## config.mk

```make
export PLATFORM = asap7
export DESIGN_NAME = shift_frame_ctrl
export DESIGN_NICKNAME = d
export VERILOG_FILES = /design/src/rtl/shift_frame_ctrl.sv
export SDC_FILE = /design/constraint.sdc
export NUM_CORES = 1
export LEC_CHECK = 0
export ABC_AREA = 1
export BUFFER_PORTS_ARGS = -buffer_cell BUFx2_ASAP7_75t_R
export CAP_MARGIN = 10
export CORE_ASPECT_RATIO = 1.4
export CORE_MARGIN = 1.5
export CORE_UTILIZATION = 63
export CORNER = TC
export CTS_CLUSTER_DIAMETER = 20
export DETAILED_ROUTE_END_ITERATION = 7
export HOLD_SLACK_MARGIN = 15.0
export PLACE_DENSITY = 0.94
export SETUP_SLACK_MARGIN = 30.0
export SLEW_MARGIN = 20
export SYNTH_ARGS = -nofsm -noshare
export SYNTH_HDL_FRONTEND = slang
export SYNTH_SLANG_ARGS = --single-unit
```

## constraint.sdc

```tcl
# times in ps, capacitances in fF
create_clock -name clk -period 580 [get_ports clk]
set_clock_uncertainty 10 [all_clocks]
set_input_delay 29 -clock clk [delete_from_list [all_inputs] [get_ports clk]]
set_output_delay 29 -clock clk [all_outputs]
set_load 0.5 [all_outputs]
```

## src/rtl/shift_frame_ctrl.sv

```systemverilog
// -----------------------------------------------------------------------------
// shift_frame_ctrl
//   Serial-to-parallel frame capture controller. A frame of len+1 bits is
//   shifted in MSB-first while sbit_vld is high, then presented right-aligned
//   on word with word_vld until the consumer accepts it (word_vld && word_rdy).
//   A capture stalled for TIMEOUT consecutive idle cycles is abandoned.
//
// Parameters
//   TIMEOUT   max idle cycles between accepted bits in SHIFT (1..255)
//
// Ports
//   clk       sole clock, rising edge
//   rst       synchronous active-high reset
//   start     begin (or restart) a frame capture
//   sdata     serial data bit
//   sbit_vld  qualifies sdata this cycle
//   len       frame length minus one, sampled on entry to SHIFT
//   word_rdy  consumer ready for word
//   err_clr   clears sticky ovf/tmo (a same-cycle set wins)
//   busy      high in SHIFT or HOLD
//   shift_en  high when a bit is being accepted this cycle
//   word      captured frame, right-aligned (registered)
//   word_vld  word valid, high in HOLD (registered)
//   ovf       sticky: bit arrived while holding a word
//   tmo       sticky: capture aborted by idle timeout
// -----------------------------------------------------------------------------
module shift_frame_ctrl #(
    parameter int unsigned TIMEOUT = 255
) (
    input  logic        clk,
    input  logic        rst,
    input  logic        start,
    input  logic        sdata,
    input  logic        sbit_vld,
    input  logic [4:0]  len,
    input  logic        word_rdy,
    input  logic        err_clr,
    output logic        busy,
    output logic        shift_en,
    output logic [31:0] word,
    output logic        word_vld,
    output logic        ovf,
    output logic        tmo
);

    localparam logic [1:0] ST_IDLE  = 2'd0;
    localparam logic [1:0] ST_SHIFT = 2'd1;
    localparam logic [1:0] ST_HOLD  = 2'd2;

    localparam logic [7:0] TMO_LIM = 8'(TIMEOUT);

    logic [1:0]  state;
    logic [31:0] shadow;
    logic [4:0]  bit_cnt;
    logic [4:0]  len_q;
    logic [7:0]  idle_cnt;

    logic [31:0] shadow_nxt;
    logic [7:0]  idle_nxt;

    always_comb begin
        shadow_nxt = {shadow[30:0], sdata};
        idle_nxt   = idle_cnt + 8'd1;
        busy       = (state == ST_SHIFT) || (state == ST_HOLD);
        // Gated by rst so no shift is advertised in a cycle that resets.
        shift_en   = (state == ST_SHIFT) && sbit_vld && !rst;
    end

    always_ff @(posedge clk) begin
        if (rst) begin
            state    <= ST_IDLE;
            shadow   <= '0;
            bit_cnt  <= '0;
            len_q    <= '0;
            idle_cnt <= '0;
            word     <= '0;
            word_vld <= 1'b0;
            ovf      <= 1'b0;
            tmo      <= 1'b0;
        end else begin
            // Clear first; any set below overrides it in the same cycle.
            if (err_clr) begin
                ovf <= 1'b0;
                tmo <= 1'b0;
            end

            case (state)
                ST_IDLE: begin
                    if (start) begin
                        state    <= ST_SHIFT;
                        shadow   <= '0;
                        bit_cnt  <= '0;
                        idle_cnt <= '0;
                        len_q    <= len;
                    end
                end

                ST_SHIFT: begin
                    if (start) begin
                        // Restart: bit offered in this cycle is discarded.
                        shadow   <= '0;
                        bit_cnt  <= '0;
                        idle_cnt <= '0;
                        len_q    <= len;
                    end else if (sbit_vld) begin
                        shadow   <= shadow_nxt;
                        bit_cnt  <= bit_cnt + 5'd1;
                        idle_cnt <= '0;
                        if (bit_cnt == len_q) begin
                            word     <= shadow_nxt;
                            word_vld <= 1'b1;
                            state    <= ST_HOLD;
                        end
                    end else begin
                        idle_cnt <= idle_nxt;
                        if (idle_nxt == TMO_LIM) begin
                            state <= ST_IDLE;
                            tmo   <= 1'b1;
                        end
                    end
                end

                ST_HOLD: begin
                    if (sbit_vld) begin
                        ovf <= 1'b1;
                    end
                    if (word_vld && word_rdy) begin
                        word_vld <= 1'b0;
                        if (start) begin
                            state    <= ST_SHIFT;
                            shadow   <= '0;
                            bit_cnt  <= '0;
                            idle_cnt <= '0;
                            len_q    <= len;
                        end else begin
                            state <= ST_IDLE;
                        end
                    end
                end

                default: begin
                    state <= ST_IDLE;
                end
            endcase
        end
    end

endmodule

```

# After elaboration in Yosys (flattened, before gate mapping)
# Cells that the tools add are included.
[word_totals]
ff_bits = 87
inputBits = 12
elab_cells = 79
output_inout_bits = 37
[op_classes]
eq_ne = 12
muxes = 39
n_reduce_logical = 16
addsub = 2
n_bitwise = 1
[op_table]
columns = ["cell", "count"]
rows = [
  ["32-bit two-way mux", 4],
  ["32-bit one-hot mux with 3 select lines", 1],
  ["8-bit two-way mux", 4],
  ["5-bit two-way mux", 6],
  ["8-bit one-hot mux with 3 select lines", 1],
  ["5-bit one-hot mux with 3 select lines", 1],
  ["1-bit two-way mux", 13],
  ["2-bit two-way mux", 6],
  ["5-bit one-hot mux with 2 select lines", 1],
  ["5-bit AND reduction", 2],
  ["8-bit by 1-bit adder with 8-bit output (second input constant)", 1],
  ["8-bit equality test (second input constant)", 1],
  ["2-bit != test (second input constant)", 3],
  ["3-bit by 2-bit != test with 1-bit output (second input constant)", 2],
  ["2-bit one-hot mux with 3 select lines", 1],
  ["5-bit by 1-bit adder with 5-bit output (second input constant)", 1],
  ["5-bit equality test", 1],
  ["2-bit by 1-bit != test with 1-bit output (second input constant)", 2],
  ["2-bit AND reduction", 2],
  ["4-bit AND reduction", 1],
  ["2-bit nonzero test", 2],
  ["1-bit logical AND", 3],
  ["3-bit != test (second input constant)", 1],
  ["3-bit AND reduction", 1],
  ["other kinds (9)", 9],
]

# Longest topological paths before layout
# Gate-level depths: netlist of the first run.
[logic_depth]
depth_word = 6
mapped_depth = 11
mapped_depth_nobuf = 10

# Worst setup path before layout of the first run
# OpenSTA, ideal clock, no wires.
[synth_path]
kind = "flip-flop to flip-flop"
startpoint = "register state[0]"
endpoint = "register bit_cnt[1]"
setup_slack_ps = 251.7
path_buffers = 1
setup_ps = 21.5
arrival_time_ps = 296.8
required_time_ps = 548.5
synth_period_minus_slack_ps = 328.3
stages_incl_launch_ff = 12
path_cell_list = "DFFHQNx1 > INVx3 > NOR2x2 > OAI21x1 > INVx2 > AO21x2 > NOR2x2 > NAND2x2 > INVx5 > BUFx6f > NAND2x1 > AOI21x1"
[synth_between]
elab_chain_len = 3
word_cells_on_any_way = 8
classes_between = "eq/ne: 4; mux: 1; reduce/logical: 3"
[synth_rtl]
columns = ["item", "line", "source"]
rows = [
  ["start, declared", "52", "logic [1:0] state;"],
  ["start signal, assigned", "71", "state <= ST_IDLE;"],
  ["start signal, assigned", "90", "state <= ST_SHIFT;"],
  ["start signal, assigned", "112", "state <= ST_HOLD;"],
  ["2-bit by 1-bit equality test with 1-bit output (tied with other cells)", "87", "case (state)"],
  ["3-bit != test (no line) (tied with other cells)", "-", ""],
  ["3-bit AND reduction (no line)", "-", ""],
  ["end signal, assigned", "107", "bit_cnt <= bit_cnt + 5'd1;"],
  ["end, declared", "54", "logic [4:0] bit_cnt;"],
]
# Several ways; a longest one is shown, not always the timed one.
# A chain may end at the register's enable or synchronous reset.

# Final worst setup path of the first run
[layout_path]
startpoint = "register state[1]"
endpoint = "register idle_cnt[2]"
[layout_between]
elab_chain_len = 3
word_cells_on_any_way = 7
classes_between = "eq/ne: 3; mux: 1; reduce/logical: 3"
[layout_rtl]
columns = ["item", "line", "source"]
rows = [
  ["2-bit equality test (tied with other cells)", "87", ""],
  ["2-bit by 1-bit != test with 1-bit output (no line) / 3-bit nonzero test (equally long branches)", "-", ""],
  ["2-bit AND reduction (no line)", "-", ""],
  ["end signal, assigned", "115", "idle_cnt <= idle_nxt;"],
  ["end, declared", "56", "logic [7:0] idle_cnt;"],
]
# Several ways; a longest one is shown, not always the timed one.

==> impl_metrics.py, run 1 <==
metrics = {
    "sta": {
        "setup_viol": 0,
        "slew_headroom": 0.2772,
        "finalHoldViolCount": 0,
        "max_freq_mhz": 2241,
        "slew_viol_final": 0,
        "max_slew.worst_pin.slew_ps": 231.3,
        "rsz0062_at_grt": "no",
        "finalSetupTns_ps": 0,
        "period_share": 0.7692,
        "finalCriticalPeriod_ps": 446.2,
    },
    "logic_synthesis": {
        "synth_common_cells": "86 x DFFHQNx1, 75 x INVx1, 61 x AOI21x1",
        "ys_seq_elements": 86,
        "syn-num-nets": 472,
        "async_reset_ff_frac": 0,
        "netlist_instances": 460,
        "ys_types": 27,
        "synth_top_area_frac": 0.4298,
        "syn_area_um2": 58.35,
        "synth-seq-area-share": 0.4298,
        "avgSynthCellArea_um2": 0.1268,
        "netlist_top_cells_area": "DFFHQNx1 43%, AOI21x1 12%, NAND2x1 6.6%",
        "yosys_warnings": 1,
        "yosysTopAreaCell": "DFFHQNx1",
        "yosysMostFrequentCell": "DFFHQNx1",
        "synth_ff_type": "DFFHQNx1",
    },
    "global_routing": {
        "grt_pass1_vias": 3767,
        "grt_first_pass_wirelength_mm": 1.610,
        "grt_max_degree": 75,
        "track_usage": 0.07499,
        "grt.overflow.total": 0,
    },
    "clock_tree": {
        "tritoncts": "built",
        "htreeDepth": 3,
        "cts_setup_buffers": 0,
        "clock_path_buffers": 2,
        "ctsResizeCount": 0,
        "cts.sinks": 86,
        "clock_latency_ps": 65,
        "cts_made_buffers": 9,
        "cts_root_buf": "BUFx4",
        "cts.reportedPaths.clkPinSlew_ps": 28,
    },
    "pwr": {
        "vdd_drop_max_mv": 2.080,
        "leakagePower_nw": 59.66,
        "p_per_area_nw_per_um2": 5751,
    },
    "worst_setup_path": {
        "ff2ff_path_depth": 7,
        "r2r_setup_slack_ps": 134,
        "worstPathArrival_ps": 486,
        "cp-end-kind": "register",
        "start_kind": "register",
        "crit_path_start": "state[1]",
        "r2r-start": "state[1]",
        "r2r-end": "idle_cnt[2]",
        "critPathKind": "reg2reg",
        "cp.required_ps": 620,
        "critPathMaxFanout": 21,
    },
    "drt": {
        "wirelength_um": 956,
        "wl_m3_um": 496,
        "drc": 0,
        "dr.pass1.iters": 4,
        "route.m4.wl_um": 69,
        "ant_nets": 0,
        "wl_per_cell_um": 1.560,
        "vias_per_cell": 6.272,
        "drt_iter0_markers": 120,
        "wl_m2_um": 361,
        "vias": 3845,
    },
    "place": {
        "hpwl_um": 670,
        "io_buffers": 48,
        "dpl-instance-area_um2": 62.52,
        "gp_congestion": 0.5168,
    },
    "finish": {
        "drive_gt1_frac": 0.2486,
        "final_util": 0.7480,
        "fin_nets": 538,
        "area_growth_pct": 14.94,
        "diodes": 0,
        "final_cell_area_um2": 67.07,
        "nFillCells": 417,
    },
    "min_path": {
        "min_to": "state[1]",
        "hold_path.class": "in2reg",
        "min_path_cells": 6,
        "min_from": "word_rdy",
    },
    "floorplan": {
        "die_x_um": 11.13,
        "rows": 41,
        "die_h_um": 14.39,
        "pin_count": 49,
        "die_area_um2": 160.2,
        "core_area_um2": 89.67,
        "start_util": 0.6507,
    },
    "status": {
        "outcome": "complete, no violations",
    },
    "run": {
        "max-cap-violations": 0,
    },
}
## worst max-delay path, cell delays in order, from the launching register on
cell and delay (ps):
DFFHQNx1 84, INVx2 20, NOR2x1 61, AND3x1 55, INVx1 25, NAND2x2 64, NAND2x2 70, AOI211x1 27
## how the worst max path moves through the flow
stage	cells past startpoint	endpoint	slack, ps
after global placement	7	shadow[1]	159
after floorplan	11	bit_cnt[1]	252
after CTS	7	idle_cnt[2]	142
after global routing	7	shadow[3]	117
after detailed placement	7	shadow[3]	149
final	7	idle_cnt[2]	134
## timing repair
| action | 4_1_cts | 5_1_grt |
|---|---|---|
| endpoints found under the hold margin | 17 | 1 |
| setup endpoints to repair | 0 | 0 |
| hold buffers | 27 | 1 |
## flip-flops by register name (all words and copies together) (netlist names)
register  count
bit_cnt       5
idle_cnt      8
len_q         5
ovf           1
shadow       31
state         2
tmo           1
word         32
word_vld      1
## where the power goes
group	switching, W	leakage [nW]	total [W]	internal (W)
clock	0.0000641	3.50	0.000144	0.0000797
combinational	0.0000371	37.3	0.0000575	0.0000203
sequential	0.00000378	18.9	0.000184	0.000181
## per-stage QoR
stage                     total power (W)  hold slack (ps)  instances  setup slack, ps
after detailed placement        0.0002462            43.17        569            149.3
after floorplan                 0.0002408            29.84        460            251.7
after CTS                       0.0003859            15.70        612            141.6
final                           0.0003857            19.00        613            133.8
after global routing            0.0003944            17.31        613            117.1
after global placement          0.0002452            42.65        569            159.5
## layout make-up
class	count	area [um2]	area share
well taps	82	2.391	0.03565
clock inverters	3	0.3062	0.004565
flip-flops and latches	86	25.08	0.3739
clock buffers	13	2.202	0.03283
repair buffers	78	5.715	0.08522
inverters	81	3.689	0.05500
multi-input cells	270	27.69	0.4128
## per-layer routing
layer / track usage / vias to the layer above / part of all wire
M2: 0.1537 / 2026 / 0.38
M4: 0.02336 / 39 / 0.072
M3: 0.1603 / 173 / 0.52
M7: 0 / - / 0
M5: 0.02621 / 0 / 0.029
M6: 0 / 0 / 0
M1: - / 1607 / -
## layout by cell type, fill, tap and decap left out, drive strengths merged
cell / synthesis / final
AO21: 39 / 39
NOR2: 18 / 18
NAND3: 4 / 4
XNOR2: 3 / 3
AOI21: 61 / 61
OA21: 13 / 13
NOR3: 2 / 2
AND2: 5 / 5
OR2: 2 / 2
DFFHQN: 86 / 86
BUF: 23 / 91
INV: 81 / 84
NAND2: 46 / 46
AND3: 27 / 27
AOI211: 2 / 2
OR3: 19 / 19
OAI21: 24 / 24
XOR2: 4 / 4
AO32: 1 / 1
## logic make-up after synthesis
family | count (synthesis) | share of synthesized area
AOI/OAI and AO/OA | 140 | 0.2594
and+or+nand+nor | 123 | 0.1959
buffers and inverters | 104 | 0.09570
DFF | 86 | 0.4298
xor gates and xnor gates | 7 | 0.01924
No activity file was read; power rests on OpenSTA's default activity.
==> inputs of run 2 (changes only) <==
--- a/config.mk
+++ b/config.mk
@@ -10,12 +10,12 @@
 export CAP_MARGIN = 10
 export CORE_ASPECT_RATIO = 1.4
 export CORE_MARGIN = 1.5
-export CORE_UTILIZATION = 63
+export CORE_UTILIZATION = 53
 export CORNER = TC
 export CTS_CLUSTER_DIAMETER = 20
 export DETAILED_ROUTE_END_ITERATION = 7
 export HOLD_SLACK_MARGIN = 15.0
-export PLACE_DENSITY = 0.94
+export PLACE_DENSITY = 0.86
 export SETUP_SLACK_MARGIN = 30.0
 export SLEW_MARGIN = 20
 export SYNTH_ARGS = -nofsm -noshare
==> constraint.sdc (replaced) <==
# times in ps, capacitances in fF
create_clock -name clk -period 375 [get_ports clk]
set_clock_uncertainty 10 [all_clocks]
set_input_delay 18.75 -clock clk [delete_from_list [all_inputs] [get_ports clk]]
set_output_delay 18.75 -clock clk [all_outputs]
set_load 0.5 [all_outputs]
==> run 2 against run 1 <==
Sequential cell count is the same. Critical path depth is the same. Hold slack lost 2.1 ps. First-iteration DRC count shrank 17%. Via count grew 1.7%. Register-to-register slack lost 93 ps. Clock power grew 11%. Utilization shrank 11 points. Count of clock-buffer cells in the layout shrank 2. Maximum frequency grew 33%. Combinational power grew 72%. Non-clock buffer count grew 16.
==> impl_metrics.py, run 2 (same netlist as run 1, synthesis figures left out) <==
metrics = {
    "status": {
        "outcome": "complete, no violations",
    },
    "drt": {
        "drt_iter0_markers": 100,
        "drc": 0,
        "vias": 3910,
        "route.m4.wl_um": 79,
        "vias_per_cell": 6.129,
        "wl_per_cell_um": 1.538,
        "ant_nets": 0,
        "dr.pass1.iters": 3,
        "wirelength_um": 981,
        "wl_m3_um": 514,
        "wl_m2_um": 358,
    },
    "global_routing": {
        "grt_max_degree": 53,
        "grt_first_pass_wirelength_mm": 1.642,
        "track_usage": 0.06681,
        "grt.overflow.total": 0,
        "grt_pass1_vias": 3826,
    },
    "worst_setup_path": {
        "cp-end-kind": "register",
        "r2r_setup_slack_ps": 41,
        "r2r-start": "state[0]",
        "r2r-end": "word[25]",
        "crit_path_start": "state[0]",
        "worstPathArrival_ps": 374,
        "start_kind": "register",
        "ff2ff_path_depth": 7,
        "critPathKind": "reg2reg",
        "critPathMaxFanout": 33,
        "cp.required_ps": 415,
        "endpoint": "word[25]",
    },
    "sta": {
        "setup_viol": 0,
        "max_slew.worst_pin.slew_ps": 140.5,
        "slew_headroom": 0.5609,
        "finalCriticalPeriod_ps": 334.4,
        "finalHoldViolCount": 0,
        "timing.hold.ws_ps": 16.92,
        "period_share": 0.8917,
        "max_freq_mhz": 2990,
        "finalSetupTns_ps": 0,
        "rsz0062_at_grt": "no",
        "slew_viol_final": 0,
    },
    "place": {
        "io_buffers": 48,
        "gp_congestion": 0.5131,
        "place_inst": 581,
        "hpwl_um": 686.2,
    },
    "clock_tree": {
        "clock_path_buffers": 2,
        "tritoncts": "built",
        "htreeDepth": 3,
        "cts.reportedPaths.clkPinSlew_ps": 26,
        "cts.sinks": 86,
        "cts_root_buf": "BUFx4",
        "cts_made_buffers": 9,
        "clock_latency_ps": 65,
    },
    "floorplan": {
        "die_x_um": 11.87,
        "die_h_um": 15.41,
        "core_area_um2": 106.9,
        "die_area_um2": 182.9,
        "start_util": 0.5456,
        "pin_count": 49,
        "rows": 45,
    },
    "finish": {
        "final_util": 0.6359,
        "final_cells": 638,
        "largest_reg_flops": 32,
        "drive_gt1_frac": 0.2682,
        "diodes": 0,
        "regMostFlops": "word",
        "final_common_cell": "DFFHQNx1",
        "area_growth_pct": 16.54,
        "fin_nets": 556,
        "layout_common_cells": "86 x DFFHQNx1, 84 x BUFx2, 75 x INVx1, 61 x AOI21x1, 46 x NAND2x1",
        "reg_top3": "word: 32 flops, shadow: 31 flops, idle_cnt: 8 flops",
    },
    "pwr": {
        "leakagePower_nw": 60.11,
        "vdd_drop_max_mv": 2.502,
        "total_power_w": 0.0005436,
        "p_per_area_nw_per_um2": 7994,
    },
    "run": {
        "max-cap-violations": 0,
    },
    "min_path": {
        "hold_path.class": "in2reg",
    },
}
## run 2: cell type report
cell class	count	area, um2
clock inverters	4	0.3645
inverters	81	3.718
multi-input cells	272	27.86
well taps	90	2.624
fillers	559	38.94
flip-flops and latches	86	25.08
repair buffers	94	7.115
clock buffers	11	1.239
## run 2: critical path: stages (launching register included)
cell and delay [ps]:
DFFHQNx1 72, NOR2x1 37, AND3x1 33, INVx3 28, NOR2x1 29, BUFx3 45, AO21x1 39, AOI21x1 13
## run 2: worst min path at each step
| stage | from | endpoint | slack [ps] | depth (start not counted) |
|---|---|---|---|---|
| after floorplan | len[0] | len_q[0] | 20 | 1 |
| after global placement | len[1] | len_q[1] | 36 | 2 |
| after detailed placement | len[4] | len_q[4] | 36 | 2 |
| after CTS | start | state[0] | 15 | 5 |
| after global routing | start | state[0] | 16 | 5 |
| final | start | state[0] | 17 | 5 |
## run 2: report_power, final
part | internal [W] | switching, W | total (W)
clock network | 0.0000651 | 0.0000945 | 0.000160
logic | 0.0000382 | 0.0000606 | 0.0000988
registers | 0.000279 | 0.00000581 | 0.000285
## run 2: metal layers
| metal | track usage | part of all wire | vias up |
|---|---|---|---|
| M7 | 0 | 0 | - |
| M6 | 0 | 0 | 0 |
| M5 | 0.02226 | 0.030 | 0 |
| M4 | 0.02286 | 0.081 | 36 |
| M3 | 0.1424 | 0.52 | 182 |
| M2 | 0.1353 | 0.36 | 2048 |
| M1 | - | - | 1644 |
## run 2: per-stage QoR
| stage | area [um2] | setup slack (ps) |
|---|---|---|
| 3_5_place_dp | 63.16 | 38.85 |
| 6_report | 68.00 | 40.60 |
| 2_1_floorplan | 58.35 | 46.72 |
| 4_1_cts | 67.39 | 35.31 |
| 3_3_place_gp | 63.16 | 46.50 |
| 5_1_grt | 68.00 | 31.70 |
## run 2: timing repair
action                                  in CTS  in global routing
endpoints found under the setup margin       0                 71
setup buffers                                0                  4
hold buffers                                36                  0
endpoints found under the hold margin       36                  0
resized for setup                            0                  4
==> inputs of run 3 (changes only) <==
--- a/config.mk
+++ b/config.mk
@@ -8,7 +8,7 @@
 export ABC_AREA = 1
 export BUFFER_PORTS_ARGS = -buffer_cell BUFx2_ASAP7_75t_R
 export CAP_MARGIN = 10
-export CORE_ASPECT_RATIO = 1.4
+export CORE_ASPECT_RATIO = 1.1
 export CORE_MARGIN = 1.5
 export CORE_UTILIZATION = 53
 export CORNER = TC
==> run 3 against run 2 <==
Via count shrank 0.69%. Maximum frequency grew 0.25%. Sequential power is essentially flat. Die area shrank 0.44%. Routed wire length shrank 1.4%.
==> impl_metrics.py, run 3 (same netlist as run 1, synthesis figures left out) <==
metrics = {
    "place": {
        "dpl-instance-area_um2": 62.87,
        "hpwl_um": 688.1,
        "gp_congestion": 0.5006,
        "io_buffers": 48,
        "dp_slack_ps": 37.56,
    },
    "global_routing": {
        "track_usage": 0.06691,
        "grt_pass1_vias": 3688,
        "grt_first_pass_wirelength_mm": 1.622,
        "grt_max_degree": 55,
        "grt.overflow.total": 0,
    },
    "sta": {
        "rsz0062_at_grt": "no",
        "max_slew.worst_pin.slew_ps": 185.3,
        "finalHoldViolCount": 0,
        "timing.hold.ws_ps": 19.04,
        "slew_headroom": 0.4208,
        "finalCriticalPeriod_ps": 333.6,
        "setup_viol": 0,
        "finalSetupTns_ps": 0,
        "period_share": 0.8895,
        "max_freq_mhz": 2998,
        "slew_viol_final": 0,
        "setup_slack_ps": 41.43,
    },
    "pwr": {
        "total_power_w": 0.0005456,
        "vdd_drop_max_mv": 4.037,
        "leakagePower_nw": 59.99,
        "p_per_area_nw_per_um2": 8031,
    },
    "finish": {
        "reg_top3": "word: 32 flops, shadow: 31 flops, idle_cnt: 8 flops",
        "final_cell_area_um2": 67.93,
        "nFillCells": 550,
        "fin_nets": 555,
        "largest_reg_flops": 32,
        "area_growth_pct": 16.42,
        "layout_common_cells": "86 x DFFHQNx1, 86 x BUFx2, 75 x INVx1, 61 x AOI21x1, 45 x NAND2x1",
        "drive_gt1_frac": 0.2701,
        "regMostFlops": "word",
        "diodes": 0,
    },
    "drt": {
        "wirelength_um": 967,
        "route.m4.wl_um": 69,
        "wl_per_cell_um": 1.540,
        "vias_per_cell": 6.183,
        "wl_m3_um": 483,
        "vias": 3883,
        "wl_m2_um": 388,
        "drt_iter0_markers": 121,
        "dr.pass1.iters": 3,
        "ant_nets": 0,
        "drc": 0,
    },
    "run": {
        "max-cap-violations": 0,
    },
    "worst_setup_path": {
        "crit_path_start": "state[0]",
        "cp-end-kind": "register",
        "worstPathArrival_ps": 375,
        "cp.required_ps": 416,
        "critPathMaxFanout": 17,
        "start_kind": "register",
        "critPathKind": "reg2reg",
        "r2r-start": "state[0]",
    },
    "status": {
        "outcome": "complete, no violations",
    },
    "floorplan": {
        "core_area_um2": 107.9,
        "die_x_um": 13.00,
        "start_util": 0.5408,
        "die_area_um2": 182.1,
        "pin_count": 49,
        "rows": 40,
        "die_h_um": 14.00,
    },
    "min_path": {
        "hold_path.class": "in2reg",
        "min_from": "word_rdy",
    },
    "clock_tree": {
        "tritoncts": "built",
        "cts_root_buf": "BUFx4",
        "cts.reportedPaths.clkPinSlew_ps": 27,
        "clock_path_buffers": 2,
        "clock_latency_ps": 66,
        "cts_made_buffers": 9,
        "htreeDepth": 3,
        "cts.sinks": 86,
    },
}
## run 3: layout make-up
type                    count  area (um2)  share of cell area
clock buffers              10       1.035             0.01524
clock inverters             6      0.8456             0.01245
inverters                  81       3.689             0.05430
multi-input cells         271       27.77              0.4089
flip-flops and latches     86       25.08              0.3692
well taps                  80       2.333             0.03434
repair buffers             94       7.173              0.1056
## run 3: repair_timing
action,in CTS,in global routing
resized for setup,0,1
setup endpoints to repair,0,36
hold buffers,38,0
endpoints found under the hold margin,31,0
setup buffers,0,2
## run 3: final timing paths
path                                   end  slack [ps]  depth (start not counted)
worst max-delay path            shadow[23]          41                         10
worst min-delay path              word_vld          19                          6
worst max register to register  shadow[23]          41                         10
worst min register to register    word[22]          41                          1
## run 3: routing by layer
layer  GRT usage  vias up  part of all wire
M1             -     1642                 -
M2        0.1500     2029              0.40
M3        0.1363      179              0.50
M4       0.02185       33             0.071
M5       0.01745        0             0.027
M6             0        0                 0
M7             0        -                 0
## run 3: where the power goes
group / switching (W) / total (W) / internal [W]
registers: 0.00000583 / 0.000285 / 0.000279
clock network: 0.000104 / 0.000163 / 0.0000587
logic: 0.0000595 / 0.0000977 / 0.0000381
total: 0.000169 / 0.000546 / 0.000376
## run 3: critical path: stages, from the launching register on
cell,delay [ps]
DFFHQNx1,71
INVx3,23
NOR2x2,17
OAI21x1,20
INVx2,12
AO21x2,24
NOR2x2,30
NAND2x2,34
BUFx4f,43
NAND2x1,18
AOI21x1,13
## run 3: stage by stage
| step | utilization | std cells |
|---|---|---|
| floorplan | - | 460 |
| global placement | 0.5827 | 571 |
| detailed placement | 0.5827 | 571 |
| CTS | 0.6258 | 625 |
| global route | 0.6296 | 628 |
| finish | 0.6296 | 628 |
